This design was run with modified .lib files in place of the original ASAP7 PDK's. Gate delays, capacitances and power were changed (see the excerpt below), so these are not the results of the original ASAP7. The PDK's .lef, .gds and wire RC files are unchanged.

$ cat src/rtl/shape_editor.sv
// Frame-synchronous editor for up to MAXSHP tangram shapes: owns per-slot geometry and
// colour registers, applies button edits to the selected slot once per frame.
module shape_editor #(
  parameter int MAXSHP   = 4,
  parameter int INTW     = 12,
  parameter int PIXLW    = 12,
  parameter int SCREEN_W = 800,
  parameter int SCREEN_H = 600,
  parameter int MAX_TYPE = 3,
  parameter int MAX_SIZE = 255,
  parameter int DEF_SIZE = 10,
  parameter int ANG_STEP = 1
) (
  input  logic                        clk,
  input  logic                        rst,
  input  logic                        frame,
  input  logic [1:0]                  mode,
  input  logic                        l,
  input  logic                        r,
  input  logic                        u,
  input  logic                        d,
  input  logic                        l_once,
  input  logic                        r_once,
  input  logic                        c_once,
  input  logic [PIXLW-1:0]            pick_color,
  output logic [MAXSHP*INTW-1:0]      shp_x,
  output logic [MAXSHP*INTW-1:0]      shp_y,
  output logic [MAXSHP*INTW-1:0]      shp_size,
  output logic [MAXSHP*INTW-1:0]      shp_angle,
  output logic [MAXSHP*INTW-1:0]      shp_ty,
  output logic [MAXSHP*PIXLW-1:0]     shp_color,
  output logic [MAXSHP-1:0]           shp_en,
  output logic [$clog2(MAXSHP)-1:0]   sel,
  output logic [$clog2(MAXSHP+1)-1:0] count,
  output logic                        busy,
  output logic                        done
);
  localparam int SELW = $clog2(MAXSHP);
  localparam int CNTW = $clog2(MAXSHP + 1);

  localparam logic [2:0] S_IDLE  = 3'd0;
  localparam logic [2:0] S_INIT  = 3'd1;
  localparam logic [2:0] S_APPLY = 3'd2;
  localparam logic [2:0] S_SCAN  = 3'd3;
  localparam logic [2:0] S_DONE  = 3'd4;

  localparam logic [INTW-1:0] INIT_X = INTW'(SCREEN_W / 2);
  localparam logic [INTW-1:0] INIT_Y = INTW'(SCREEN_H / 2);
  localparam logic [INTW-1:0] MAX_X  = INTW'(SCREEN_W - 1);
  localparam logic [INTW-1:0] MAX_Y  = INTW'(SCREEN_H - 1);
  localparam logic [INTW-1:0] DEF_SZ = INTW'(DEF_SIZE);
  localparam logic [INTW-1:0] MAX_SZ = INTW'(MAX_SIZE);
  localparam logic [INTW-1:0] ONE    = INTW'(1);
  localparam logic [INTW-1:0] TY_MAX = INTW'(MAX_TYPE);

  // Angle math runs two bits wider so a step past +-180 never wraps before the fix-up.
  localparam logic signed [INTW+1:0] ANG_W    = (INTW+2)'(ANG_STEP);
  localparam logic signed [INTW+1:0] ANG_LO   = (INTW+2)'(-180);
  localparam logic signed [INTW+1:0] ANG_HI   = (INTW+2)'(179);
  localparam logic signed [INTW+1:0] ANG_FULL = (INTW+2)'(360);

  localparam logic [SELW-1:0]  LAST_IDX   = SELW'(MAXSHP - 1);
  localparam logic [SELW-1:0]  PROBE_LAST = SELW'(MAXSHP - 2);
  localparam logic [CNTW-1:0]  CNT_MAX    = CNTW'(MAXSHP);
  localparam logic [CNTW-1:0]  CNT_ONE    = CNTW'(1);
  localparam logic [PIXLW-1:0] WHITE      = '1;

  logic [2:0]      state_q, state_d;
  logic [SELW-1:0] idx_q, idx_d, probes_q, probes_d, sel_q, sel_d;
  logic [CNTW-1:0] count_q, count_d;
  logic [MAXSHP-1:0] en_q, en_d;
  logic [INTW-1:0] x_q [MAXSHP];
  logic [INTW-1:0] x_d [MAXSHP];
  logic [INTW-1:0] y_q [MAXSHP];
  logic [INTW-1:0] y_d [MAXSHP];
  logic [INTW-1:0] size_q [MAXSHP];
  logic [INTW-1:0] size_d [MAXSHP];
  logic [INTW-1:0] ang_q [MAXSHP];
  logic [INTW-1:0] ang_d [MAXSHP];
  logic [INTW-1:0] ty_q [MAXSHP];
  logic [INTW-1:0] ty_d [MAXSHP];
  logic [PIXLW-1:0] color_q [MAXSHP];
  logic [PIXLW-1:0] color_d [MAXSHP];

  logic signed [INTW+1:0] angWide;
  logic [SELW-1:0]        freeSlot;

  function automatic logic [SELW-1:0] wrapInc(input logic [SELW-1:0] v);
    return (v == LAST_IDX) ? '0 : v + SELW'(1);
  endfunction

  always_comb begin
    state_d  = state_q;
    idx_d    = idx_q;
    probes_d = probes_q;
    sel_d    = sel_q;
    count_d  = count_q;
    en_d     = en_q;
    x_d      = x_q;
    y_d      = y_q;
    size_d   = size_q;
    ang_d    = ang_q;
    ty_d     = ty_q;
    color_d  = color_q;
    angWide  = {{2{ang_q[sel_q][INTW-1]}}, ang_q[sel_q]};
    freeSlot = '0;
    for (int i = MAXSHP - 1; i >= 0; i--) begin
      if (!en_q[i]) freeSlot = SELW'(i);
    end

    case (state_q)
      S_IDLE: if (frame) state_d = S_APPLY;

      S_INIT: begin
        x_d[idx_q]     = INIT_X;
        y_d[idx_q]     = INIT_Y;
        size_d[idx_q]  = DEF_SZ;
        ang_d[idx_q]   = '0;
        ty_d[idx_q]    = '0;
        color_d[idx_q] = '0;
        en_d[idx_q]    = 1'b0;
        if (idx_q == LAST_IDX) begin
          en_d[0]    = 1'b1;
          color_d[0] = WHITE;
          sel_d      = '0;
          count_d    = CNT_ONE;
          state_d    = S_DONE;
        end else begin
          idx_d = idx_q + SELW'(1);
        end
      end

      S_APPLY: begin
        state_d = S_DONE;
        case (mode)
          2'd0: begin
            if (u) begin
              if (y_q[sel_q] != '0) y_d[sel_q] = y_q[sel_q] - ONE;
            end else if (d) begin
              if (y_q[sel_q] < MAX_Y) y_d[sel_q] = y_q[sel_q] + ONE;
            end
            if (l) begin
              if (x_q[sel_q] != '0) x_d[sel_q] = x_q[sel_q] - ONE;
            end else if (r) begin
              if (x_q[sel_q] < MAX_X) x_d[sel_q] = x_q[sel_q] + ONE;
            end
          end
          2'd1: begin
            if (l) begin
              angWide = angWide - ANG_W;
              if (angWide < ANG_LO) angWide = angWide + ANG_FULL;
            end else if (r) begin
              angWide = angWide + ANG_W;
              if (angWide > ANG_HI) angWide = angWide - ANG_FULL;
            end
            ang_d[sel_q] = angWide[INTW-1:0];
            if (u) begin
              if (size_q[sel_q] < MAX_SZ) size_d[sel_q] = size_q[sel_q] + ONE;
            end else if (d) begin
              if (size_q[sel_q] > ONE) size_d[sel_q] = size_q[sel_q] - ONE;
            end
            if (c_once) ty_d[sel_q] = (ty_q[sel_q] == TY_MAX) ? '0 : ty_q[sel_q] + ONE;
          end
          2'd2: begin
            // A request that cannot be honoured (add when full, remove the last slot) is a no-op.
            if (r_once) begin
              if (count_q < CNT_MAX) begin
                en_d[freeSlot]    = 1'b1;
                color_d[freeSlot] = WHITE;
                x_d[freeSlot]     = INIT_X;
                y_d[freeSlot]     = INIT_Y;
                size_d[freeSlot]  = DEF_SZ;
                ang_d[freeSlot]   = '0;
                ty_d[freeSlot]    = '0;
                sel_d             = freeSlot;
                count_d           = count_q + CNT_ONE;
              end
            end else if (l_once) begin
              if (count_q > CNT_ONE) begin
                en_d[sel_q]    = 1'b0;
                color_d[sel_q] = '0;
                count_d        = count_q - CNT_ONE;
                state_d        = S_SCAN;
              end
            end else if (c_once) begin
              state_d = S_SCAN;
            end
            idx_d    = wrapInc(sel_q);
            probes_d = '0;
          end
          default: if (c_once) color_d[sel_q] = pick_color;
        endcase
      end

      S_SCAN: begin
        if (en_q[idx_q]) begin
          sel_d   = idx_q;
          state_d = S_DONE;
        end else if (probes_q == PROBE_LAST) begin
          state_d = S_DONE;
        end else begin
          idx_d    = wrapInc(idx_q);
          probes_d = probes_q + SELW'(1);
        end
      end

      S_DONE:  state_d = S_IDLE;
      default: state_d = S_IDLE;
    endcase
  end

  // Only control state is reset; INIT rewrites every slot before the slot data is trusted.
  always_ff @(posedge clk) begin
    if (rst) begin
      state_q <= S_INIT;
      idx_q   <= '0;
    end else begin
      state_q  <= state_d;
      idx_q    <= idx_d;
      probes_q <= probes_d;
      sel_q    <= sel_d;
      count_q  <= count_d;
      en_q     <= en_d;
      x_q      <= x_d;
      y_q      <= y_d;
      size_q   <= size_d;
      ang_q    <= ang_d;
      ty_q     <= ty_d;
      color_q  <= color_d;
    end
  end

  for (genvar g = 0; g < MAXSHP; g++) begin : gPack
    assign shp_x[g*INTW +: INTW]       = x_q[g];
    assign shp_y[g*INTW +: INTW]       = y_q[g];
    assign shp_size[g*INTW +: INTW]    = size_q[g];
    assign shp_angle[g*INTW +: INTW]   = ang_q[g];
    assign shp_ty[g*INTW +: INTW]      = ty_q[g];
    assign shp_color[g*PIXLW +: PIXLW] = en_q[g] ? color_q[g] : '0;
  end

  assign shp_en = en_q;
  assign sel    = sel_q;
  assign count  = count_q;
  assign busy   = (state_q != S_IDLE);
  assign done   = (state_q == S_DONE);

endmodule

$ cat config.mk
export PLATFORM = asap7
export DESIGN_NAME = shape_editor
export DESIGN_NICKNAME = d
export VERILOG_FILES = /design/src/rtl/shape_editor.sv
export SDC_FILE = /design/constraint.sdc
export NUM_CORES = 1
export LEC_CHECK = 0
export BC_NLDM_LIB_FILES = /design/modified/asap7sc7p5t_AO_RVT_FF_nldm_211120.lib /design/modified/asap7sc7p5t_INVBUF_RVT_FF_nldm_220122.lib /design/modified/asap7sc7p5t_OA_RVT_FF_nldm_211120.lib /design/modified/asap7sc7p5t_SIMPLE_RVT_FF_nldm_211120.lib /design/modified/asap7sc7p5t_SEQ_RVT_FF_nldm_220123.lib
export BUFFER_PORTS_ARGS = -buffer_cell BUFx2_ASAP7_75t_R
export CORE_MARGIN = 3
export CORE_UTILIZATION = 25
export CORNER = BC
export CTS_CLUSTER_DIAMETER = 25
export DETAILED_ROUTE_END_ITERATION = 16
export GPL_TIMING_DRIVEN = 1
export PLACE_DENSITY_LB_ADDON = 0.1
export SYNTH_ARGS = -nofsm -noshare
export SYNTH_HDL_FRONTEND = slang
export SYNTH_SLANG_ARGS = --single-unit
$ cat constraint.sdc
# times in ps, capacitances in fF
create_clock -name clk -period 490 [get_ports clk]
set_input_delay 49 -clock clk [delete_from_list [all_inputs] [get_ports clk]]
set_output_delay 49 -clock clk [all_outputs]
set_load 0.5 [all_outputs]
$ cat asap7_excerpts/config.mk
# From asap7/config.mk (excerpt)
# A value set with ?= is a default, which the design's own settings replace.
export DONT_USE_CELLS          = *x1p*_ASAP7* *xp*_ASAP7*
export DONT_USE_CELLS          += SDF* ICG*
export IO_PLACER_H             ?= M4
export IO_PLACER_V             ?= M5
export PLACE_DENSITY ?= 0.60
export MIN_ROUTING_LAYER       ?= M2
export MIN_CLK_ROUTING_LAYER   ?= M4
export MAX_ROUTING_LAYER       ?= M7
$ cat asap7_excerpts/tech.lef
# From asap7/lef/asap7_tech_1x_201209.lef (excerpt)
LAYER M1
  TYPE ROUTING ;
  DIRECTION VERTICAL ;
  PITCH 0.036 ;
  WIDTH 0.018 ;
END M1
LAYER M2
  TYPE ROUTING ;
  DIRECTION HORIZONTAL ;
  WIDTH 0.018 ;
  PITCH 0.045 0.036 ;
END M2
LAYER M3
  TYPE ROUTING ;
  DIRECTION VERTICAL ;
  PITCH 0.036 ;
  WIDTH 0.018 ;
END M3
LAYER M4
  TYPE ROUTING ;
  DIRECTION HORIZONTAL ;
  PITCH 0.048 ;
  WIDTH 0.024 ;
END M4
LAYER M5
  TYPE ROUTING ;
  DIRECTION VERTICAL ;
  PITCH 0.048 ;
  WIDTH 0.024 ;
END M5
LAYER M6
  TYPE ROUTING ;
  DIRECTION HORIZONTAL ;
  PITCH 0.064 ;
  WIDTH 0.032 ;
END M6
LAYER M7
  TYPE ROUTING ;
  DIRECTION VERTICAL ;
  PITCH 0.064 ;
  WIDTH 0.032 ;
  TYPE ROUTING ;
  DIRECTION VERTICAL ;
END M7
# From asap7/lef/asap7sc7p5t_28_R_1x_220121a.lef (excerpt)
SITE asap7sc7p5t
  CLASS CORE ;
  SIZE 0.054 BY 0.270 ;
END asap7sc7p5t
$ cat asap7_excerpts/setRC.tcl
# From asap7/setRC.tcl (excerpt)
# Resistance in kohm and capacitance in fF, per um of wire. Final timing uses extracted values instead.
set_layer_rc -layer M2 -resistance 4.62311E-02 -capacitance 1.84542E-01
set_layer_rc -layer M3 -resistance 3.63251E-02 -capacitance 1.53955E-01
set_layer_rc -layer M4 -resistance 2.03083E-02 -capacitance 1.89434E-01
set_layer_rc -layer M5 -resistance 1.93005E-02 -capacitance 1.71593E-01
set_layer_rc -layer M6 -resistance 1.18619E-02 -capacitance 1.76146E-01
set_layer_rc -layer M7 -resistance 1.25311E-02 -capacitance 1.47030E-01
set_wire_rc -signal -resistance 3.23151E-02 -capacitance 1.73323E-01
set_wire_rc -clock -resistance 5.13971E-02 -capacitance 1.44549E-01
$ cat asap7_excerpts/modified/cells.lib
/* Modified .lib (not the original ASAP7 values) */
/* Excerpt of the modified library that the flow read. Cells: for some kinds of gate, the type with
   the most total area after synthesis (run 1). It also covers part of the worst setup path after
   layout (run 1). Delay tables are given for some arcs of that path, cut to the rows and columns
   near its slews and loads. Of an arc's conditions, only those that set its delay on the path are
   kept. The other tables are samples, cut to their first index points. Units and nominal
   conditions, the same in each file, are given once. Other cells, attributes and tables are
   omitted. */
/* /design/modified/asap7sc7p5t_AO_RVT_FF_nldm_211120.lib (modified) */
library (asap7sc7p5t_AO_RVT_FF_nldm_211120) {
  delay_model : table_lookup;
  capacitive_load_unit (1,ff);
  leakage_power_unit : "1pW";
  time_unit : "1ps";
  voltage_unit : "1V";
  input_threshold_pct_fall : 50;
  input_threshold_pct_rise : 50;
  nom_voltage : 0.77;
  output_threshold_pct_fall : 50;
  output_threshold_pct_rise : 50;
  slew_lower_threshold_pct_fall : 10;
  slew_lower_threshold_pct_rise : 10;
  slew_upper_threshold_pct_fall : 90;
  slew_upper_threshold_pct_rise : 90;
  lu_table_template (delay_template_7x7_x1) {
    variable_1 : input_net_transition;
    variable_2 : total_output_net_capacitance;
  }
  power_lut_template (power_template_7x7_x1) {
    variable_1 : input_transition_time;
    variable_2 : total_output_net_capacitance;
  }
  cell (AO21x1_ASAP7_75t_R) {
    area : 0.08748;
    leakage_power () {
      value : 118.922;
    }
    pin (Y) {
      direction : output;
      function : "(A1 * A2) + (B)";
      internal_power () {
        related_pin : "B";
        when : "(!A1 * !A2)";
        rise_power (power_template_7x7_x1) {
          index_1 ("5, 10");
          index_2 ("0.72, 1.44, 2.88");
          values ( \
            "0.104633, 0.109555, 0.113824", \
            "0.0996089, 0.103659, 0.108078" \
          );
        }
      }
    }
    pin (A1) {
      direction : input;
      capacitance : 0.551807;
      rise_capacitance : 0.551807;
      fall_capacitance : 0.544321;
    }
    pin (A2) {
      direction : input;
      capacitance : 0.564414;
      rise_capacitance : 0.564414;
      fall_capacitance : 0.564261;
    }
    pin (B) {
      direction : input;
      capacitance : 0.564672;
      rise_capacitance : 0.557868;
      fall_capacitance : 0.564672;
    }
  }
  cell (AO221x2_ASAP7_75t_R) {
    area : 0.16038;
    pin (Y) {
      direction : output;
      function : "(A1 * A2) + (B1 * B2) + (C)";
      timing () {
        related_pin : "B1";
        timing_sense : positive_unate;
        timing_type : combinational;
        when : "(A1 * !A2 * B2 * !C)";
        cell_fall (delay_template_7x7_x1) {
          index_1 ("5, 10, 20");
          index_2 ("11.52, 23.04");
          values ( \
            "37.6037, 51.1897", \
            "38.7997, 52.3861", \
            "41.4167, 54.9496" \
          );
        }
      }
    }
    pin (A1) {
      direction : input;
      capacitance : 0.46631;
      rise_capacitance : 0.459859;
      fall_capacitance : 0.46631;
    }
    pin (A2) {
      direction : input;
      capacitance : 0.435592;
      rise_capacitance : 0.433726;
      fall_capacitance : 0.435592;
    }
    pin (B1) {
      direction : input;
      capacitance : 0.50786;
      rise_capacitance : 0.507781;
      fall_capacitance : 0.50786;
    }
    pin (B2) {
      direction : input;
      capacitance : 0.478047;
      rise_capacitance : 0.478047;
      fall_capacitance : 0.473872;
    }
    pin (C) {
      direction : input;
      capacitance : 0.475258;
      rise_capacitance : 0.468765;
      fall_capacitance : 0.475258;
    }
  }
}
/* /design/modified/asap7sc7p5t_INVBUF_RVT_FF_nldm_220122.lib (modified) */
library (asap7sc7p5t_INVBUF_RVT_FF_nldm_211120) {
  lu_table_template (delay_template_7x7_x1) {
    variable_1 : input_net_transition;
    variable_2 : total_output_net_capacitance;
  }
  cell (BUFx2_ASAP7_75t_R) {
    area : 0.0729;
    leakage_power () {
      value : 246.149;
    }
    pin (Y) {
      direction : output;
      function : "A";
    }
    pin (A) {
      direction : input;
      capacitance : 0.392389;
      rise_capacitance : 0.392389;
      fall_capacitance : 0.39216;
    }
  }
  cell (BUFx3_ASAP7_75t_R) {
    area : 0.08748;
    pin (Y) {
      direction : output;
      function : "A";
      timing () {
        related_pin : "A";
        timing_sense : positive_unate;
        timing_type : combinational;
        cell_rise (delay_template_7x7_x1) {
          index_1 ("80, 160");
          index_2 ("23.04, 46.08, 92.16");
          values ( \
            "37.4212, 54.5746, 88.8754", \
            "42.5497, 59.7755, 93.9817" \
          );
        }
      }
    }
    pin (A) {
      direction : input;
      capacitance : 0.471589;
      rise_capacitance : 0.471489;
      fall_capacitance : 0.471589;
    }
  }
  cell (INVx1_ASAP7_75t_R) {
    area : 0.04374;
    leakage_power () {
      value : 69.7987;
    }
    pin (Y) {
      direction : output;
      function : "!A";
      timing () {
        related_pin : "A";
        timing_sense : negative_unate;
        timing_type : combinational;
        cell_rise (delay_template_7x7_x1) {
          index_1 ("5, 10");
          index_2 ("0.72, 1.44, 2.88");
          values ( \
            "4.7877, 6.60815, 10.1729", \
            "6.15016, 8.15834, 11.707" \
          );
        }
      }
    }
    pin (A) {
      direction : input;
      capacitance : 0.526461;
      rise_capacitance : 0.526432;
      fall_capacitance : 0.526461;
    }
  }
}
/* /design/modified/asap7sc7p5t_OA_RVT_FF_nldm_211120.lib (modified) */
library (asap7sc7p5t_OA_RVT_FF_nldm_211120) {
  lu_table_template (delay_template_7x7_x1) {
    variable_1 : input_net_transition;
    variable_2 : total_output_net_capacitance;
  }
  power_lut_template (power_template_7x7_x1) {
    variable_1 : input_transition_time;
    variable_2 : total_output_net_capacitance;
  }
  cell (OAI22x1_ASAP7_75t_R) {
    area : 0.1458;
    leakage_power () {
      value : 323.01;
    }
    pin (Y) {
      direction : output;
      function : "(!A1 * !A2) + (!B1 * !B2)";
      timing () {
        related_pin : "B1";
        timing_sense : negative_unate;
        timing_type : combinational;
        when : "(A1 * !A2 * !B2)";
        cell_fall (delay_template_7x7_x1) {
          index_1 ("20, 40, 80");
          index_2 ("0.72, 1.44");
          values ( \
            "12.115, 14.1553", \
            "14.7526, 17.1505", \
            "17.9672, 21.1445" \
          );
        }
      }
      internal_power () {
        related_pin : "B2";
        when : "(!A1 * A2 * !B1)";
        rise_power (power_template_7x7_x1) {
          index_1 ("5, 10, 20");
          index_2 ("0.72, 1.44, 2.88");
          values ( \
            "0.609951, 0.61157, 0.615457", \
            "0.599499, 0.599999, 0.606826", \
            "0.597613, 0.598825, 0.596111" \
          );
        }
      }
    }
    pin (A1) {
      direction : input;
      capacitance : 0.946136;
      rise_capacitance : 0.933219;
      fall_capacitance : 0.946136;
    }
    pin (A2) {
      direction : input;
      capacitance : 1.0548;
      rise_capacitance : 1.0548;
      fall_capacitance : 1.05404;
    }
    pin (B1) {
      direction : input;
      capacitance : 0.872468;
      rise_capacitance : 0.871378;
      fall_capacitance : 0.872468;
    }
    pin (B2) {
      direction : input;
      capacitance : 0.986915;
      rise_capacitance : 0.986915;
      fall_capacitance : 0.97392;
    }
  }
}
/* /design/modified/asap7sc7p5t_SIMPLE_RVT_FF_nldm_211120.lib (modified) */
library (asap7sc7p5t_SIMPLE_RVT_FF_nldm_250407) {
  lu_table_template (delay_template_7x7) {
    variable_1 : input_net_transition;
    variable_2 : total_output_net_capacitance;
  }
  cell (AND2x4_ASAP7_75t_R) {
    area : 0.1458;
    pin (Y) {
      direction : output;
      function : "(A * B)";
      timing () {
        related_pin : "A";
        timing_sense : positive_unate;
        timing_type : combinational;
        cell_fall (delay_template_7x7) {
          index_1 ("40, 80");
          index_2 ("11.52, 23.04");
          values ( \
            "33.3751, 41.049", \
            "41.6476, 49.4128" \
          );
        }
      }
    }
    pin (A) {
      direction : input;
      capacitance : 0.789803;
      rise_capacitance : 0.789803;
      fall_capacitance : 0.773976;
    }
    pin (B) {
      direction : input;
      capacitance : 0.76111;
      rise_capacitance : 0.759759;
      fall_capacitance : 0.76111;
    }
  }
  cell (AND3x1_ASAP7_75t_R) {
    area : 0.08748;
    cell_leakage_power : 87.6959;
    leakage_power () {
      value : 87.6959;
    }
    pin (Y) {
      direction : output;
      function : "(A * B * C)";
    }
    pin (A) {
      direction : input;
      capacitance : 0.457325;
      rise_capacitance : 0.456695;
      fall_capacitance : 0.457325;
    }
    pin (B) {
      direction : input;
      capacitance : 0.428713;
      rise_capacitance : 0.428713;
      fall_capacitance : 0.420893;
    }
    pin (C) {
      direction : input;
      capacitance : 0.451792;
      rise_capacitance : 0.451792;
      fall_capacitance : 0.443435;
    }
  }
  cell (FAx1_ASAP7_75t_R) {
    area : 0.20412;
    cell_leakage_power : 319.946;
    leakage_power () {
      value : 319.946;
    }
    pin (CON) {
      direction : output;
      function : "(!A * !B) + (!A * !CI) + (!B * !CI)";
      timing () {
        related_pin : "A";
        timing_sense : negative_unate;
        timing_type : combinational;
        cell_rise (delay_template_7x7) {
          index_1 ("5, 10, 20");
          index_2 ("0.72, 1.44");
          values ( \
            "17.2767, 21.926", \
            "18.9425, 23.6074", \
            "21.9897, 26.6543" \
          );
        }
      }
    }
    pin (SN) {
      direction : output;
      function : "(A * B * !CI) + (A * !B * CI) + (!A * B * CI) + (!A * !B * !CI)";
    }
    pin (A) {
      direction : input;
      capacitance : 1.3077;
      rise_capacitance : 1.3077;
      fall_capacitance : 1.3065;
    }
    pin (B) {
      direction : input;
      capacitance : 1.43487;
      rise_capacitance : 1.43277;
      fall_capacitance : 1.43487;
    }
    pin (CI) {
      direction : input;
      capacitance : 1.05683;
      rise_capacitance : 1.05539;
      fall_capacitance : 1.05683;
    }
  }
  cell (NAND2x1_ASAP7_75t_R) {
    area : 0.08748;
    cell_leakage_power : 210.306;
    leakage_power () {
      value : 210.306;
    }
    pin (Y) {
      direction : output;
      function : "(!A) + (!B)";
      timing () {
        related_pin : "A";
        timing_sense : negative_unate;
        timing_type : combinational;
        cell_fall (delay_template_7x7) {
          index_1 ("40, 80");
          index_2 ("0.72, 1.44");
          values ( \
            "10.4647, 13.3278", \
            "11.645, 15.5216" \
          );
        }
      }
    }
    pin (A) {
      direction : input;
      capacitance : 1.01424;
      rise_capacitance : 1.01424;
      fall_capacitance : 0.982591;
    }
    pin (B) {
      direction : input;
      capacitance : 1.01572;
      rise_capacitance : 1.0142;
      fall_capacitance : 1.01572;
    }
  }
  cell (NOR2x1_ASAP7_75t_R) {
    area : 0.08748;
    cell_leakage_power : 67.4332;
    leakage_power () {
      value : 67.4332;
    }
    pin (Y) {
      direction : output;
      function : "(!A * !B)";
      timing () {
        related_pin : "A";
        timing_sense : negative_unate;
        timing_type : combinational;
        cell_rise (delay_template_7x7) {
          index_1 ("5, 10");
          index_2 ("0.72, 1.44, 2.88");
          values ( \
            "7.61952, 9.74092, 13.8901", \
            "8.98815, 11.1773, 15.3472" \
          );
        }
      }
    }
    pin (A) {
      direction : input;
      capacitance : 0.827974;
      rise_capacitance : 0.80009;
      fall_capacitance : 0.827974;
    }
    pin (B) {
      direction : input;
      capacitance : 0.839184;
      rise_capacitance : 0.839184;
      fall_capacitance : 0.837695;
    }
  }
  cell (OR3x1_ASAP7_75t_R) {
    area : 0.08748;
    cell_leakage_power : 112.85;
    leakage_power () {
      value : 112.85;
    }
    pin (Y) {
      direction : output;
      function : "(A) + (B) + (C)";
    }
    pin (A) {
      direction : input;
      capacitance : 0.483734;
      rise_capacitance : 0.483734;
      fall_capacitance : 0.482826;
    }
    pin (B) {
      direction : input;
      capacitance : 0.453758;
      rise_capacitance : 0.44508;
      fall_capacitance : 0.453758;
    }
    pin (C) {
      direction : input;
      capacitance : 0.478238;
      rise_capacitance : 0.468541;
      fall_capacitance : 0.478238;
    }
  }
  cell (OR5x1_ASAP7_75t_R) {
    area : 0.11664;
    pin (Y) {
      direction : output;
      function : "(A) + (B) + (C) + (D) + (E)";
      timing () {
        related_pin : "B";
        timing_sense : positive_unate;
        timing_type : combinational;
        cell_fall (delay_template_7x7) {
          index_1 ("10, 20");
          index_2 ("1.44, 2.88, 5.76");
          values ( \
            "34.9203, 40.5897, 49.9316", \
            "37.2005, 42.8542, 52.2159" \
          );
        }
      }
    }
    pin (A) {
      direction : input;
      capacitance : 0.419832;
      rise_capacitance : 0.419832;
      fall_capacitance : 0.418423;
    }
    pin (B) {
      direction : input;
      capacitance : 0.386634;
      rise_capacitance : 0.378202;
      fall_capacitance : 0.386634;
    }
    pin (C) {
      direction : input;
      capacitance : 0.385151;
      rise_capacitance : 0.37631;
      fall_capacitance : 0.385151;
    }
    pin (D) {
      direction : input;
      capacitance : 0.385451;
      rise_capacitance : 0.375924;
      fall_capacitance : 0.385451;
    }
    pin (E) {
      direction : input;
      capacitance : 0.41562;
      rise_capacitance : 0.405486;
      fall_capacitance : 0.41562;
    }
  }
  cell (XNOR2x2_ASAP7_75t_R) {
    area : 0.16038;
    cell_leakage_power : 317.992;
    leakage_power () {
      value : 317.992;
    }
    pin (Y) {
      direction : output;
      function : "(A * B) + (!A * !B)";
      timing () {
        related_pin : "A";
        timing_sense : non_unate;
        timing_type : combinational;
        cell_rise (delay_template_7x7) {
          index_1 ("5, 10");
          index_2 ("1.44, 2.88, 5.76");
          values ( \
            "24.8824, 27.6032, 32.4882", \
            "26.2688, 28.9962, 33.8762" \
          );
        }
      }
    }
    pin (A) {
      direction : input;
      capacitance : 0.919904;
      rise_capacitance : 0.914455;
      fall_capacitance : 0.919904;
    }
    pin (B) {
      direction : input;
      capacitance : 0.862189;
      rise_capacitance : 0.862189;
      fall_capacitance : 0.780484;
    }
  }
}
/* /design/modified/asap7sc7p5t_SEQ_RVT_FF_nldm_220123.lib (modified) */
library (asap7sc7p5t_SEQ_RVT_FF_nldm_220123) {
  lu_table_template (delay_template_7x7) {
    variable_1 : input_net_transition;
    variable_2 : total_output_net_capacitance;
  }
  power_lut_template (passive_power_template_7x1) {
    variable_1 : input_transition_time;
  }
  cell (DFFHQNx1_ASAP7_75t_R) {
    area : 0.2916;
    leakage_power () {
      value : 207.963;
    }
    pin (QN) {
      direction : output;
      function : "IQN";
    }
    pin (CLK) {
      direction : input;
      capacitance : 0.349747;
      rise_capacitance : 0.346691;
      fall_capacitance : 0.349747;
      internal_power () {
        when : "(!D * !QN)";
        fall_power (passive_power_template_7x1) {
          index_1 ("5, 10, 20");
          values ( \
            "0.678842, 0.673363, 0.668486" \
          );
        }
      }
    }
    pin (D) {
      direction : input;
      capacitance : 0.416305;
      rise_capacitance : 0.416305;
      fall_capacitance : 0.414902;
    }
    ff (IQN,IQNN) {
      clocked_on : "CLK";
      next_state : "!D";
    }
  }
  cell (DFFHQNx3_ASAP7_75t_R) {
    area : 0.32076;
    pin (QN) {
      direction : output;
      function : "IQN";
      timing () {
        related_pin : "CLK";
        timing_sense : non_unate;
        timing_type : rising_edge;
        cell_rise (delay_template_7x7) {
          index_1 ("5, 10, 20");
          index_2 ("23.04, 46.08, 92.16");
          values ( \
            "54.9845, 71.6711, 102.747", \
            "56.1386, 72.8659, 103.94", \
            "58.1098, 74.7863, 105.867" \
          );
        }
      }
    }
    pin (CLK) {
      direction : input;
      capacitance : 0.349857;
      rise_capacitance : 0.347068;
      fall_capacitance : 0.349857;
    }
    pin (D) {
      direction : input;
      capacitance : 0.416499;
      rise_capacitance : 0.416499;
      fall_capacitance : 0.415076;
    }
    ff (IQN,IQNN) {
      clocked_on : "CLK";
      next_state : "!D";
    }
  }
}
The following results are with the modified .lib, not the original.
Yosys cells after proc, flatten, opt, wreduce, memory -nomap -nowiden. Cells that the tools add are included.

Input port bits: 24. Output and inout bits: 299. Word-level logic and storage cells: 307. Register bits after elaboration: 304.

Order comparisons: 20. Equal/unequal tests: 42. Mux-type cells: 135. Reductions and logical operators: 27. Add/subtract/negate cells: 16. Bitwise logic cells: 37.

Operators by type and width (number): $mux W48 (28); $pmux W48 S2 (12); $bwmux W48 (9); $mux W12 (25); $and A48 B48 Y48 (6); $not A48 Y48 (3); $bmux W12 S2 (5); $and A40 B40 Y40 (2); $not A40 Y40 (2); $and A36 B36 Y36 (2); $demux W12 S2 (3); $not A36 Y36 (2); $and A32 B32 Y32 (2); $not A32 Y32 (2); $add A12 B1 Y12 const B (4); $ne A4 B4 Y1 const B (12); $or A48 B48 Y48 (1); $mux W3 (15); $mux W2 (18); $sub A12 B1 Y12 const B (3); $or A16 B16 Y16 (2); $ne A3 B3 Y1 const B (10); $lt A12 B10 Y1 const B (2); $or A12 B12 Y12 (2); other kinds (51) (105).

Logic depth before layout (Yosys ltp). Gate-level depths: netlist (run 1).

Depth in word-level cells: 15. Gate-level depth with buffers: 18. Mapped depth without buffers: 10.

Worst setup path before layout (run 1). No wires, ideal clock.

Path type: reg-to-reg. Start point: register sel_q[0], in the netlist sel[0]. End point: register ty_q (netlist bit shp_ty[23]). Arrival time: 311.4 ps. Required time: 481.0 ps. Cell stages (with the launch flop): 16. Setup slack: 169.7 ps. Path buffers: 6. Period minus slack after synthesis: 320.3 ps. Setup time: 9.0 ps. Cell sequence: DFFHQNx1 BUFx6f BUFx12f BUFx6f BUFx6f BUFx3 BUFx3 AO21x1 AO21x1 AND3x1 AND3x1 AND3x1 AND3x1 AND3x1 XNOR2x2 OAI22x1.

Word-level cells in the longest chain between the ends: 10. Elaborated cells on any way between the ends: 16. Classes of those cells: add/sub: 1; order compare: 2; eq/ne: 1; mux: 10; bitwise: 1; reduce/logical: 1.

Ends and longest elaborated chain: from (decl) (RTL line 69) `logic [SELW-1:0] idx_q, idx_d, probes_q, probes_d, sel_q, sel_d;`; from (signal assigned) (RTL line 221) `sel_q <= sel_d;`; $not A2 Y3 (*) (RTL line 162) `if (c_once) ty_d[sel_q] = (ty_q[sel_q] == TY_MAX) ? '0 : ty_q[sel_q] + ONE;`; $bmux W12 S2 (RTL line 162); $mux W12 (not written as such) (2 in series) (RTL line 162); $add A12 B1 Y12 or $eq A12 B2 Y1 (tied branches) (RTL line 162); $mux W12 (RTL line 162); $bwmux W48 (*) (RTL line 162); $mux W48 (*) (RTL line 162); $pmux W48 S2 (*) (RTL line 135) `case (mode)`; $pmux W48 S2 (*) (RTL line 111) `case (state_q)`; to (signal assigned) (RTL line 228) `ty_q <= ty_d;`; to (decl) (RTL line 80) `logic [INTW-1:0] ty_q [MAXSHP];`.

Every way passes the cells marked *; elsewhere a longest branch is shown, timed or not. The select of a mux whose other input is x is not followed. A chain may end at the register's enable or synchronous reset.

Worst setup path in the final report (run 1).
Start point: register sel_q[0], in the netlist sel[0]. End point: register y_q (netlist bit shp_y[18]).

Word-level cells in the longest chain between the ends: 11. Elaborated cells on any way between the ends: 24. Classes of those cells: add/sub: 2; order compare: 3; eq/ne: 2; mux: 13; bitwise: 1; reduce/logical: 3.

Ends and longest elaborated chain: $not A2 Y3 (not written as such) (*) (RTL line 138, 140); $bmux W12 S2 (tied with other cells) (RTL line 138, 140); $mux W12 (not written as such) or $logic_and A1 B1 Y1 (tied branches) (RTL line 138, 140); $mux W12 (not written as such) (RTL line 138, 140); $add A12 B1 Y12 or $demux W12 S2 (tied branches) (RTL line 140, 138); $bwmux W48 (RTL line 140) `if (y_q[sel_q] < MAX_Y) y_d[sel_q] = y_q[sel_q] + ONE;`; $mux W48 (RTL line 140); $mux W48 (RTL line 139) `end else if (d) begin`; $mux W48 (RTL line 137) `if (u) begin`; $pmux W48 S2 (RTL line 135); $pmux W48 S2 (RTL line 111); to (signal assigned) (RTL line 225) `y_q <= y_d;`; to (decl) (RTL line 74) `logic [INTW-1:0] y_q [MAXSHP];`.

Marks and branches as above.

Use of the excerpt's cells after synthesis (run 1).
Instances and area: DFFHQNx1 (number 304, total area 88.646 um^2); OAI22x1 (number 186, total area 27.119 um^2); AO21x1 (number 168, total area 14.697 um^2); NAND2x1 (number 150, total area 13.122 um^2); INVx1 (number 292, total area 12.772 um^2); NOR2x1 (number 121, total area 10.585 um^2); BUFx2 (number 134, total area 9.769 um^2); XNOR2x2 (number 55, total area 8.821 um^2); AND3x1 (number 81, total area 7.086 um^2); OR3x1 (number 37, total area 3.237 um^2); BUFx3 (number 15, total area 1.312 um^2); OR5x1 (number 9, total area 1.050 um^2); FAx1 (number 1, total area 0.204 um^2); AO221x2 (number 1, total area 0.160 um^2); AND2x4 (number 1, total area 0.146 um^2); types not in the excerpt (34) (number 592, total area 72.156 um^2); total (number 2147, total area 270.882 um^2).

Slew, load and delay along the final worst setup path (run 1). Loads are pin plus wire capacitance. Wire resistance can move a delay away from a plain table lookup.

Path type: reg-to-reg. Launch clock arrival: 56.7 ps.

Arcs: DFFHQNx3 (arc CLK -> QN, edge in and out rise -> rise, wire delay to the input 0.0 ps, input transition 8.4 ps, output load 37.42 fF, arc delay 60.4 ps, output arrival 117.1 ps); BUFx3 (arc A -> Y, edge in and out rise -> rise, wire delay to the input 14.8 ps, input transition 86.0 ps, output load 26.84 fF, arc delay 35.8 ps, output arrival 167.6 ps); NAND2x1 (arc A -> Y, edge in and out rise -> fall, wire delay to the input 1.0 ps, input transition 53.9 ps, output load 0.42 fF, arc delay 9.5 ps, output arrival 178.1 ps); OA211x2 (arc B -> Y, edge in and out fall -> fall, wire delay to the input 0.0 ps, input transition 11.8 ps, output load 1.65 fF, arc delay 34.0 ps, output arrival 212.1 ps); OR2x2 (arc B -> Y, edge in and out fall -> fall, wire delay to the input 0.1 ps, input transition 14.4 ps, output load 2.16 fF, arc delay 22.2 ps, output arrival 234.5 ps); OR5x1 (arc B -> Y, edge in and out fall -> fall, wire delay to the input 0.2 ps, input transition 11.0 ps, output load 3.98 fF, arc delay 44.1 ps, output arrival 278.8 ps); OR5x1 (arc E -> Y, edge in and out fall -> fall, wire delay to the input 0.8 ps, input transition 32.6 ps, output load 1.06 fF, arc delay 40.5 ps, output arrival 320.0 ps); OR2x2 (arc B -> Y, edge in and out fall -> fall, wire delay to the input 0.1 ps, input transition 14.7 ps, output load 0.72 fF, arc delay 19.7 ps, output arrival 339.8 ps); AO221x2 (arc B1 -> Y, edge in and out fall -> fall, wire delay to the input 0.1 ps, input transition 6.8 ps, output load 12.17 fF, arc delay 36.5 ps, output arrival 376.3 ps); AND2x4 (arc A -> Y, edge in and out fall -> fall, wire delay to the input 4.2 ps, input transition 40.5 ps, output load 15.89 fF, arc delay 35.7 ps, output arrival 416.2 ps); NAND2x2 (arc B -> Y, edge in and out fall -> rise, wire delay to the input 1.5 ps, input transition 27.7 ps, output load 11.36 fF, arc delay 31.0 ps, output arrival 448.7 ps); OAI22x1 (arc B1 -> Y, edge in and out rise -> fall, wire delay to the input 3.2 ps, input transition 58.8 ps, output load 0.54 fF, arc delay 15.6 ps, output arrival 467.4 ps).

Arrival time: 467.5 ps. Required time: 537.9 ps. Setup slack: 70.4 ps.

The following results are with the modified .lib, not the original.
==> results.py, run 1 <==
metrics = {
    "clock_tree": {
        "cts_made_buffers": 24,
        "cts_resized": 0,
        "cts_hold_buf": 0,
        "cts-root-buf": "BUFx8",
        "cts_max_level": 1,
        "cts_sinks": 304,
        "cts_setup_buffers": 0,
        "worstSkewPairLatency_ps": 57,
        "cts_tree": "built",
        "clkTransAtPathRegs_ps": 10,
        "cts_buffer_depth": 3,
    },
    "floorplanning": {
        "fp-row-count": 121,
        "die_h_um": 38.9,
        "die-area_um2": 1510,
        "die_w_um": 38.9,
        "initial_core_util_pct": 25.2,
        "io_pins": 323,
        "coreArea_um2": 1070,
    },
    "timing": {
        "finalClockSkew_ps": 4.85,
        "min_period_ps": 420,
        "finalSetupTns_ps": 0,
        "relSlewSlack_pct": 52.3,
        "period_share_pct": 85.6,
        "rsz0062_at_grt": "no",
        "tightest_slew_ps": 153,
        "max_freq_ghz": 2.38,
        "hold_violations": 0,
        "setup_viol": 0,
        "drv_slew": 0,
        "hold_ws_ps": 6.85,
    },
    "logic_synthesis": {
        "ys_top_cells_by_area": "DFFHQNx1 (33%), OAI22x1 (10%), AO21x1 (5.4%)",
        "async_flop_share_pct": 0,
        "yosys.area.top_type": "DFFHQNx1",
        "ys_warn_count": 1,
        "ys_types": 49,
        "synth_top_area_share_pct": 32.7,
        "yosysSeqAreaShare_pct": 32.7,
        "syn-cell-area_um2": 271,
        "syn_area_per_cell_um2": 0.126,
        "synth_ff_type": "DFFHQNx1",
        "syn-num-nets": 2172,
        "ys_ff_latch": 304,
        "syn_inst": 2147,
    },
    "worst_setup_path": {
        "rrSetupSlack_ps": 70,
        "worst-endpoint-required_ps": 538,
        "startpoint_type": "flop",
        "crit_path_max_incr_delay_ps": 60,
        "worstPathArrival_ps": 467,
        "critPathLaunch": "sel[0]$_SDFFCE_PN0P_",
        "end_kind": "flop",
        "crit_chain": "BUFx3 -> NAND2x1 -> OA211x2 -> OR2x2 -> OR5x1 -> OR5x1 -> OR2x2 -> AO221x2 -> AND2x4 -> NAND2x2 -> OAI22x1",
        "r2r_cells": 11,
        "timing.rr.start": "sel[0]$_SDFFCE_PN0P_",
        "path_max_fanout": 38,
        "r2r_end": "shp_y[18]$_DFFE_PP_",
        "timing_worst_setup_path_type": "flop to flop",
        "critPathCapture": "shp_y[18]$_DFFE_PP_",
        "critPathSlowestCell": "DFFHQNx3",
    },
    "placed_design": {
        "gp_congestion": 0.565,
        "portBuffers": 322,
        "dp_cells": 2629,
        "hpwl_um": 7880,
        "dpl_cell_area_um2": 292,
    },
    "detailed_routing": {
        "vias": 21800,
        "wl_um": 10200,
        "dr.pass1.iters": 5,
        "wl_m2_um": 4080,
        "vias_per_cell": 8.14,
        "routed-wl-m3_um": 4730,
        "wl_per_cell_um": 3.80,
        "drt_iter0_drc": 447,
        "m4WireLength_um": 955,
        "drc": 0,
        "ant_nets": 0,
    },
    "final_layout": {
        "final_cell_mix": "BUFx2 (324), DFFHQNx1 (303), INVx1 (291), OAI22x1 (186), AO21x1 (168)",
        "regArea_um2": 88.7,
        "diodes": 0,
        "final_common_cell": "BUFx2",
        "multi_input_area_um2": 156,
        "finalNonFillerCells": 2672,
        "areaGrowthSynthToFinish_pct": 11.4,
        "nNetsFinal": 2377,
        "finalInstanceArea_um2": 302,
        "drive_gt1_share_pct": 32.0,
        "nFillCells": 5105,
    },
    "run_status": {
        "outcome": "finished clean",
    },
    "power": {
        "peakVddDrop_mv": 5.61,
        "p_per_area_nw_per_um2": 19100,
        "power.leakage_nw": 382,
    },
    "grt": {
        "grt_pass1_vias": 19300,
        "grt-ovfl-total": 0,
        "grt_first_pass_wirelength_um": 13900,
        "track_usage_pct": 7.62,
        "grt_max_degree": 41,
    },
    "worst_hold_path": {
        "hp-class": "input pin to flop",
    },
    "flow_run": {
        "drv_cap": 0,
    },
}
[flip-flops by register name, summed over array words and instances, names as in the netlist]
name / flops
color_q: 48
count: 3
idx_q: 2
probes_q: 2
sel: 2
shp_angle: 48
shp_en: 4
shp_size: 48
shp_ty: 48
shp_x: 48
shp_y: 48
state_q: 3
[power by group]
| group | total, W | switching, W | internal, W |
|---|---|---|---|
| registers | 0.00163 | 0.000272 | 0.00135 |
| logic | 0.00332 | 0.00183 | 0.00149 |
| clock network | 0.000805 | 0.000303 | 0.000502 |
[synthesized netlist by cell type (50+ instances only)]
cell      count
AOI21x1      53
OA211x2      97
OA21x2       50
AND2x2       74
AO21x1      168
INVx1       292
NAND2x1     150
DFFHQNx1    304
BUFx2       134
AND3x1       81
AO32x1       64
NOR2x1      121
OAI22x1     186
XNOR2x2      55
[worst min path at each step]
stage / from / endpoint / slack (ps) / depth (start not counted)
floorplan: shp_y[44]$_DFFE_PP_ / shp_y[44]$_DFFE_PP_ / 26 / 1
global placement: shp_ty[45]$_DFFE_PP_ / shp_ty[45]$_DFFE_PP_ / 27 / 1
detailed placement: shp_ty[7]$_DFFE_PP_ / shp_ty[7]$_DFFE_PP_ / 28 / 1
CTS: rst / idx_q[0]$_SDFFE_PP0P_ / 3 / 2
global route: rst / idx_q[1]$_SDFFE_PP0P_ / 4 / 2
finish: rst / idx_q[0]$_SDFFE_PP0P_ / 7 / 2
[per-stage QoR]
step                utilization (%)  total power, W  setup WS [ps]
finish                         28.1         0.00575           70.4
global route                   28.1         0.00600           54.6
CTS                            28.1         0.00581           73.2
detailed placement             27.2         0.00499           78.4
global placement               27.2         0.00499           80.3
floorplan                         -         0.00440            170
[layer usage]
metal	track usage [%]	up-vias	share of wire (%)
M1	-	7910	-
M3	15.1	1183	47
M5	1.75	4	3.9
M4	3.09	236	9.4
M7	0	-	0
M6	0	0	0
M2	17.1	12400	40
[cell families (layout without fill, tap and decap cells)]
logic type	count (synthesis)	in the layout	synth area share (%)
and+or+nand+nor	558	558	18.9
adders and majority gates	1	1	0.0754
AOI/OAI and AO/OA	750	750	34.1
DFF	304	304	32.7
xor gates and xnor gates	73	73	4.34
buffers and inverters	461	683	9.86
[area by class of cell]
type	instances	share of cell area, %
Tap cell	303	2.93
Clock buffer	35	3.14
Timing Repair Buffer	347	8.58
Inverter	293	4.26
Sequential cell	304	29.4
Clock inverter	8	0.188
Multi-Input combinational cell	1382	51.5
[critical path: cells and delay by family, from the launching register on]
kind | cells | cell delay [ps]
simple gates | 7 | 203
compound gates | 3 | 86
buf+inv | 1 | 36
flops | 1 | 60
Power figures use the tool's default switching activity.
==> inputs of run 2 (changes only) <==
- clock period: 490 -> 470 ps (I/O delays scaled with it)
The following results are with the modified .lib, not the original.
==> run 2 against run 1 <==
- combinational power is 5% higher
- sequential share of layout area shrank 0.061 points
- critical path depth stayed put
- worst hold slack worse by 1.5 ps
- largest cell class unchanged
- setup slack got worse by 26 ps
- largest power group unchanged
- clock skew about the same
- count of clock-buffer cells in the layout shrank 2
==> results.py, run 2 (synthesis results as in run 1) <==
metrics = {
    "worst_setup_path": {
        "timing_worst_setup_path_type": "flop to flop",
        "crit_path_max_incr_delay_ps": 53,
        "rrSetupSlack_ps": 44,
        "crit_chain": "BUFx6f -> NAND2x1 -> OA211x2 -> OR2x2 -> OR3x1 -> OR5x1 -> OA21x2 -> OA211x2 -> BUFx6f -> OAI21x1 -> OA21x2",
        "critPathSlowestCell": "DFFHQNx3",
        "end_kind": "flop",
        "worstPathArrival_ps": 473,
        "startpoint_type": "flop",
        "worst-endpoint-required_ps": 517,
        "path_max_fanout": 38,
    },
    "detailed_routing": {
        "vias": 21600,
        "ant_nets": 0,
        "m4WireLength_um": 967,
        "wl_um": 10100,
        "wl_m2_um": 4110,
        "drc": 0,
        "drt_iter0_drc": 443,
        "vias_per_cell": 8.05,
        "routed-wl-m3_um": 4650,
        "wl_per_cell_um": 3.78,
        "dr.pass1.iters": 4,
    },
    "grt": {
        "grt_max_degree": 63,
        "track_usage_pct": 7.61,
        "grt-ovfl-total": 0,
        "grt_pass1_vias": 19100,
        "grt_first_pass_wirelength_um": 13900,
    },
    "placed_design": {
        "hpwl_um": 7890,
        "dp_cells": 2633,
        "portBuffers": 322,
        "gp_congestion": 0.563,
    },
    "clock_tree": {
        "cts-root-buf": "BUFx8",
        "cts_resized": 0,
        "worstSkewPairLatency_ps": 56,
        "cts_sinks": 304,
        "cts_hold_buf": 0,
        "cts_buffer_depth": 3,
        "cts_made_buffers": 24,
        "cts_max_level": 1,
        "cts_tree": "built",
        "clkTransAtPathRegs_ps": 11,
        "cts_setup_buffers": 0,
    },
    "power": {
        "p_per_area_nw_per_um2": 19900,
        "peakVddDrop_mv": 6.80,
        "power.leakage_nw": 384,
    },
    "timing": {
        "period_share_pct": 90.6,
        "drv_slew": 0,
        "setup_viol": 0,
        "finalSetupTns_ps": 0,
        "relSlewSlack_pct": 54.7,
        "tightest_slew_ps": 145,
        "min_period_ps": 426,
        "max_freq_ghz": 2.35,
        "rsz0062_at_grt": "no",
        "finalClockSkew_ps": 4.85,
        "hold_violations": 0,
    },
    "final_layout": {
        "final_common_cell": "BUFx2",
        "areaGrowthSynthToFinish_pct": 11.7,
        "regArea_um2": 88.7,
        "drive_gt1_share_pct": 32.2,
        "nNetsFinal": 2381,
        "finalNonFillerCells": 2676,
        "diodes": 0,
        "nFillCells": 5069,
        "multi_input_area_um2": 156,
        "final_cell_mix": "BUFx2 (324), DFFHQNx1 (303), INVx1 (291), OAI22x1 (186), AO21x1 (168)",
    },
    "floorplanning": {
        "coreArea_um2": 1070,
        "io_pins": 323,
        "die-area_um2": 1510,
        "fp-row-count": 121,
        "die_h_um": 38.9,
        "initial_core_util_pct": 25.2,
        "die_w_um": 38.9,
    },
    "flow_run": {
        "drv_cap": 0,
    },
    "run_status": {
        "outcome": "finished clean",
    },
    "worst_hold_path": {
        "hp-class": "input pin to flop",
    },
}
## run 2: changes by cell type in the layout (fill, tap and decap cells not counted), sizes merged
cell	change
BUF	+2
INV	+2
## run 2: worst max-delay path: cells and delay by family, from the launching register on
family | cells | cell delay [ps]
flip-flops | 1 | 53
AO/OA/AOI/OAI | 5 | 162
AND/OR/NAND/NOR | 4 | 108
buffers and inverters | 2 | 47
## run 2: power by group
group	total (W)	internal [W]	switching (W)
clock network	0.000852	0.000531	0.000321
registers	0.00169	0.00141	0.000281
logic	0.00347	0.00156	0.00191
total	0.00601	0.00350	0.00251
## run 2: worst paths after layout
check	startpoint	end	cells past startpoint
max	sel[0]$_SDFFCE_PN0P_	shp_x[43]$_DFFE_PP_	11
min	rst	idx_q[1]$_SDFFE_PP0P_	2
max reg2reg	sel[0]$_SDFFCE_PN0P_	shp_x[43]$_DFFE_PP_	11
min reg2reg	shp_size[4]$_DFFE_PP_	shp_size[4]$_DFFE_PP_	1
## run 2: final cells by class
cell class | instances | share of cell area (%)
Timing Repair Buffer | 351 | 8.71
Multi-Input combinational cell | 1382 | 51.4
Sequential cell | 304 | 29.3
Clock buffer | 33 | 3.12
Tap cell | 303 | 2.92
Clock inverter | 10 | 0.251
Inverter | 293 | 4.25
## run 2: per-stage QoR
| step | area, µm² | setup slack (ps) | total power (W) | utilization [%] | hold WS, ps |
|---|---|---|---|---|---|
| global placement | 292 | 66.7 | 0.00521 | 27.2 | 27.2 |
| finish | 302 | 44.0 | 0.00601 | 28.2 | 5.31 |
| global route | 302 | 31.6 | 0.00628 | 28.2 | 1.64 |
| CTS | 302 | 65.4 | 0.00607 | 28.2 | 0.750 |
| detailed placement | 292 | 64.8 | 0.00521 | 27.2 | 27.5 |
| floorplan | 271 | 150 | 0.00459 | - | 26.5 |
## run 2: metal layers
metal | track usage, % | vias up
M1 | - | 7919
M2 | 17.2 | 12300
M3 | 14.9 | 1102
M4 | 3.21 | 224
M5 | 1.72 | 2
M6 | 0 | 0
M7 | 0 | -
==> inputs of run 3 (changes only) <==
- BUFFER_PORTS_ARGS: -buffer_cell BUFx2_ASAP7_75t_R -> -buffer_cell BUFx4_ASAP7_75t_R
The following results are with the modified .lib, not the original.
==> run 3 against run 2 <==
- clock skew grew 1.3 ps
- cell count is essentially flat
- sequential cell count unchanged
- utilization grew 0.86 points
- critical path depth down 1
- non-clock buffer count up 1
- maximum frequency decreased by 0.69%
==> results.py, run 3 (synthesis results as in run 1) <==
metrics = {
    "power": {
        "intPower_w": 0.00357,
        "p_per_area_nw_per_um2": 19500,
        "switching_share_pct": 41.2,
        "p_clk_share_pct": 13.0,
        "power.leakage_nw": 419,
        "peakVddDrop_mv": 5.53,
        "p_total_w": 0.00607,
        "pwr-share-comb_pct": 59.1,
        "p_seq_share_pct": 27.8,
        "netSwitchingPower_w": 0.00250,
    },
    "final_layout": {
        "drive_gt1_share_pct": 32.2,
        "areaGrowthSynthToFinish_pct": 15.1,
        "multi_input_area_um2": 156,
        "diodes": 0,
        "final_common_cell": "BUFx4",
        "fin_util_pct": 29.0,
        "nNetsFinal": 2382,
        "regArea_um2": 88.7,
        "final_cell_mix": "BUFx4 (322), DFFHQNx1 (303), INVx1 (291), OAI22x1 (186), AO21x1 (168)",
        "finalInstanceArea_um2": 312,
        "nFillCells": 4984,
    },
    "timing": {
        "finalClockSkew_ps": 6.16,
        "relSlewSlack_pct": 52.3,
        "min_period_ps": 429,
        "max_freq_ghz": 2.33,
        "finalSetupTns_ps": 0,
        "setup_viol": 0,
        "timing.final.ws_setup_ps": 41.0,
        "tightest_slew_ps": 153,
        "rsz0062_at_grt": "no",
        "period_share_pct": 91.3,
        "drv_slew": 0,
        "hold_violations": 0,
    },
    "clock_tree": {
        "cts_max_level": 1,
        "cts-root-buf": "BUFx8",
        "cts_made_buffers": 24,
        "clkTransAtPathRegs_ps": 9,
        "cts_buffer_depth": 3,
        "cts_setup_buffers": 0,
        "cts_resized": 0,
        "cts_sinks": 304,
        "worstSkewPairLatency_ps": 58,
        "cts_tree": "built",
    },
    "run_status": {
        "outcome": "finished clean",
    },
    "grt": {
        "grt-ovfl-total": 0,
        "grt_max_degree": 48,
        "grt_pass1_vias": 19400,
        "grt_first_pass_wirelength_um": 13800,
        "track_usage_pct": 7.55,
    },
    "worst_setup_path": {
        "timing_worst_setup_path_type": "flop to flop",
        "path_max_fanout": 47,
        "worstPathArrival_ps": 474,
        "worst-endpoint-required_ps": 515,
        "crit_buf_inv": 2,
        "path_delay_family": "compound AO/OA/AOI/OAI gates",
        "end_kind": "flop",
        "crit_chain": "BUFx3 -> OA211x2 -> OR2x2 -> OR3x1 -> OR5x1 -> OA21x2 -> OA211x2 -> BUFx3 -> OAI21x1 -> OA21x2",
        "crit_path_max_incr_delay_ps": 68,
        "startpoint_type": "flop",
        "critPathSlowestCell": "OA211x2",
    },
    "detailed_routing": {
        "ant_nets": 0,
        "drt_iter0_drc": 356,
        "wl_per_cell_um": 3.74,
        "wl_m2_um": 4050,
        "m4WireLength_um": 987,
        "wl_um": 10000,
        "drc": 0,
        "vias": 21600,
        "routed-wl-m3_um": 4610,
        "dr.pass1.iters": 4,
        "vias_per_cell": 8.08,
    },
    "placed_design": {
        "hpwl_um": 7830,
        "dpl_cell_area_um2": 302,
        "gp_congestion": 0.563,
        "pre_cts_ws_ps": 62.5,
        "portBuffers": 322,
    },
    "floorplanning": {
        "die_h_um": 38.9,
        "die_w_um": 38.9,
        "fp-row-count": 121,
        "die-area_um2": 1510,
        "coreArea_um2": 1070,
        "io_pins": 323,
        "initial_core_util_pct": 25.2,
    },
    "worst_hold_path": {
        "hp-class": "input pin to flop",
    },
    "flow_run": {
        "drv_cap": 0,
    },
}
-- run 3: repair_timing --
| item | 4_1_cts | 5_1_grt |
|---|---|---|
| hold endpoints to repair | 1 | 0 |
| setup endpoints to repair | 0 | 0 |
| hold buffers | 1 | 0 |
-- run 3: tightest hold or removal path, cell delays in order --
cell and delay, ps:
BUFx4 16, AOI21x1 8, OAI22x1 7
-- run 3: path summary, 6_finish.rpt --
check,from,to,slack (ps),depth (start not counted)
hold reg to reg,shp_size[14]$_DFFE_PP_,shp_size[14]$_DFFE_PP_,28,1
setup / recovery,sel[1]$_SDFFCE_PN0P_,shp_x[31]$_DFFE_PP_,41,10
hold / removal,pick_color[9],color_q[33]$_DFFE_PP_,13,3
setup reg to reg,sel[1]$_SDFFCE_PN0P_,shp_x[31]$_DFFE_PP_,41,10
-- run 3: final cells by class --
cell class	count	share of cell area (%)
Sequential cell	304	28.4
Timing Repair Buffer	352	11.5
Tap cell	303	2.83
Clock buffer	35	2.75
Multi-Input combinational cell	1382	49.9
Clock inverter	9	0.468
Inverter	293	4.13
-- run 3: metrics by stage --
stage                     hold slack [ps]  instances
after floorplan                      26.5       2147
after global placement               27.3       2633
after detailed placement             27.5       2633
after CTS                            7.51       2678
after global routing                 9.33       2678
final                                13.2       2678
-- run 3: metal layers --
metal  GRT usage (%)  vias up  part of all wire (%)
M3              14.8     1136                    46
M6                 0        0                     0
M2              17.0    12300                    40
M4              3.22      245                   9.8
M1                 -     7924                     -
M7                 0        -                     0
M5              1.73        6                   3.7
-- run 3: power groups by stage --
stage	clock (W)	combinational, W	sequential, W
final	0.000790	0.00359	0.00169
after global routing	0.000835	0.00379	0.00171
after CTS	0.000804	0.00363	0.00169
after detailed placement	0	0.00362	0.00172
after global placement	0	0.00361	0.00172
after floorplan	0	0.00296	0.00163
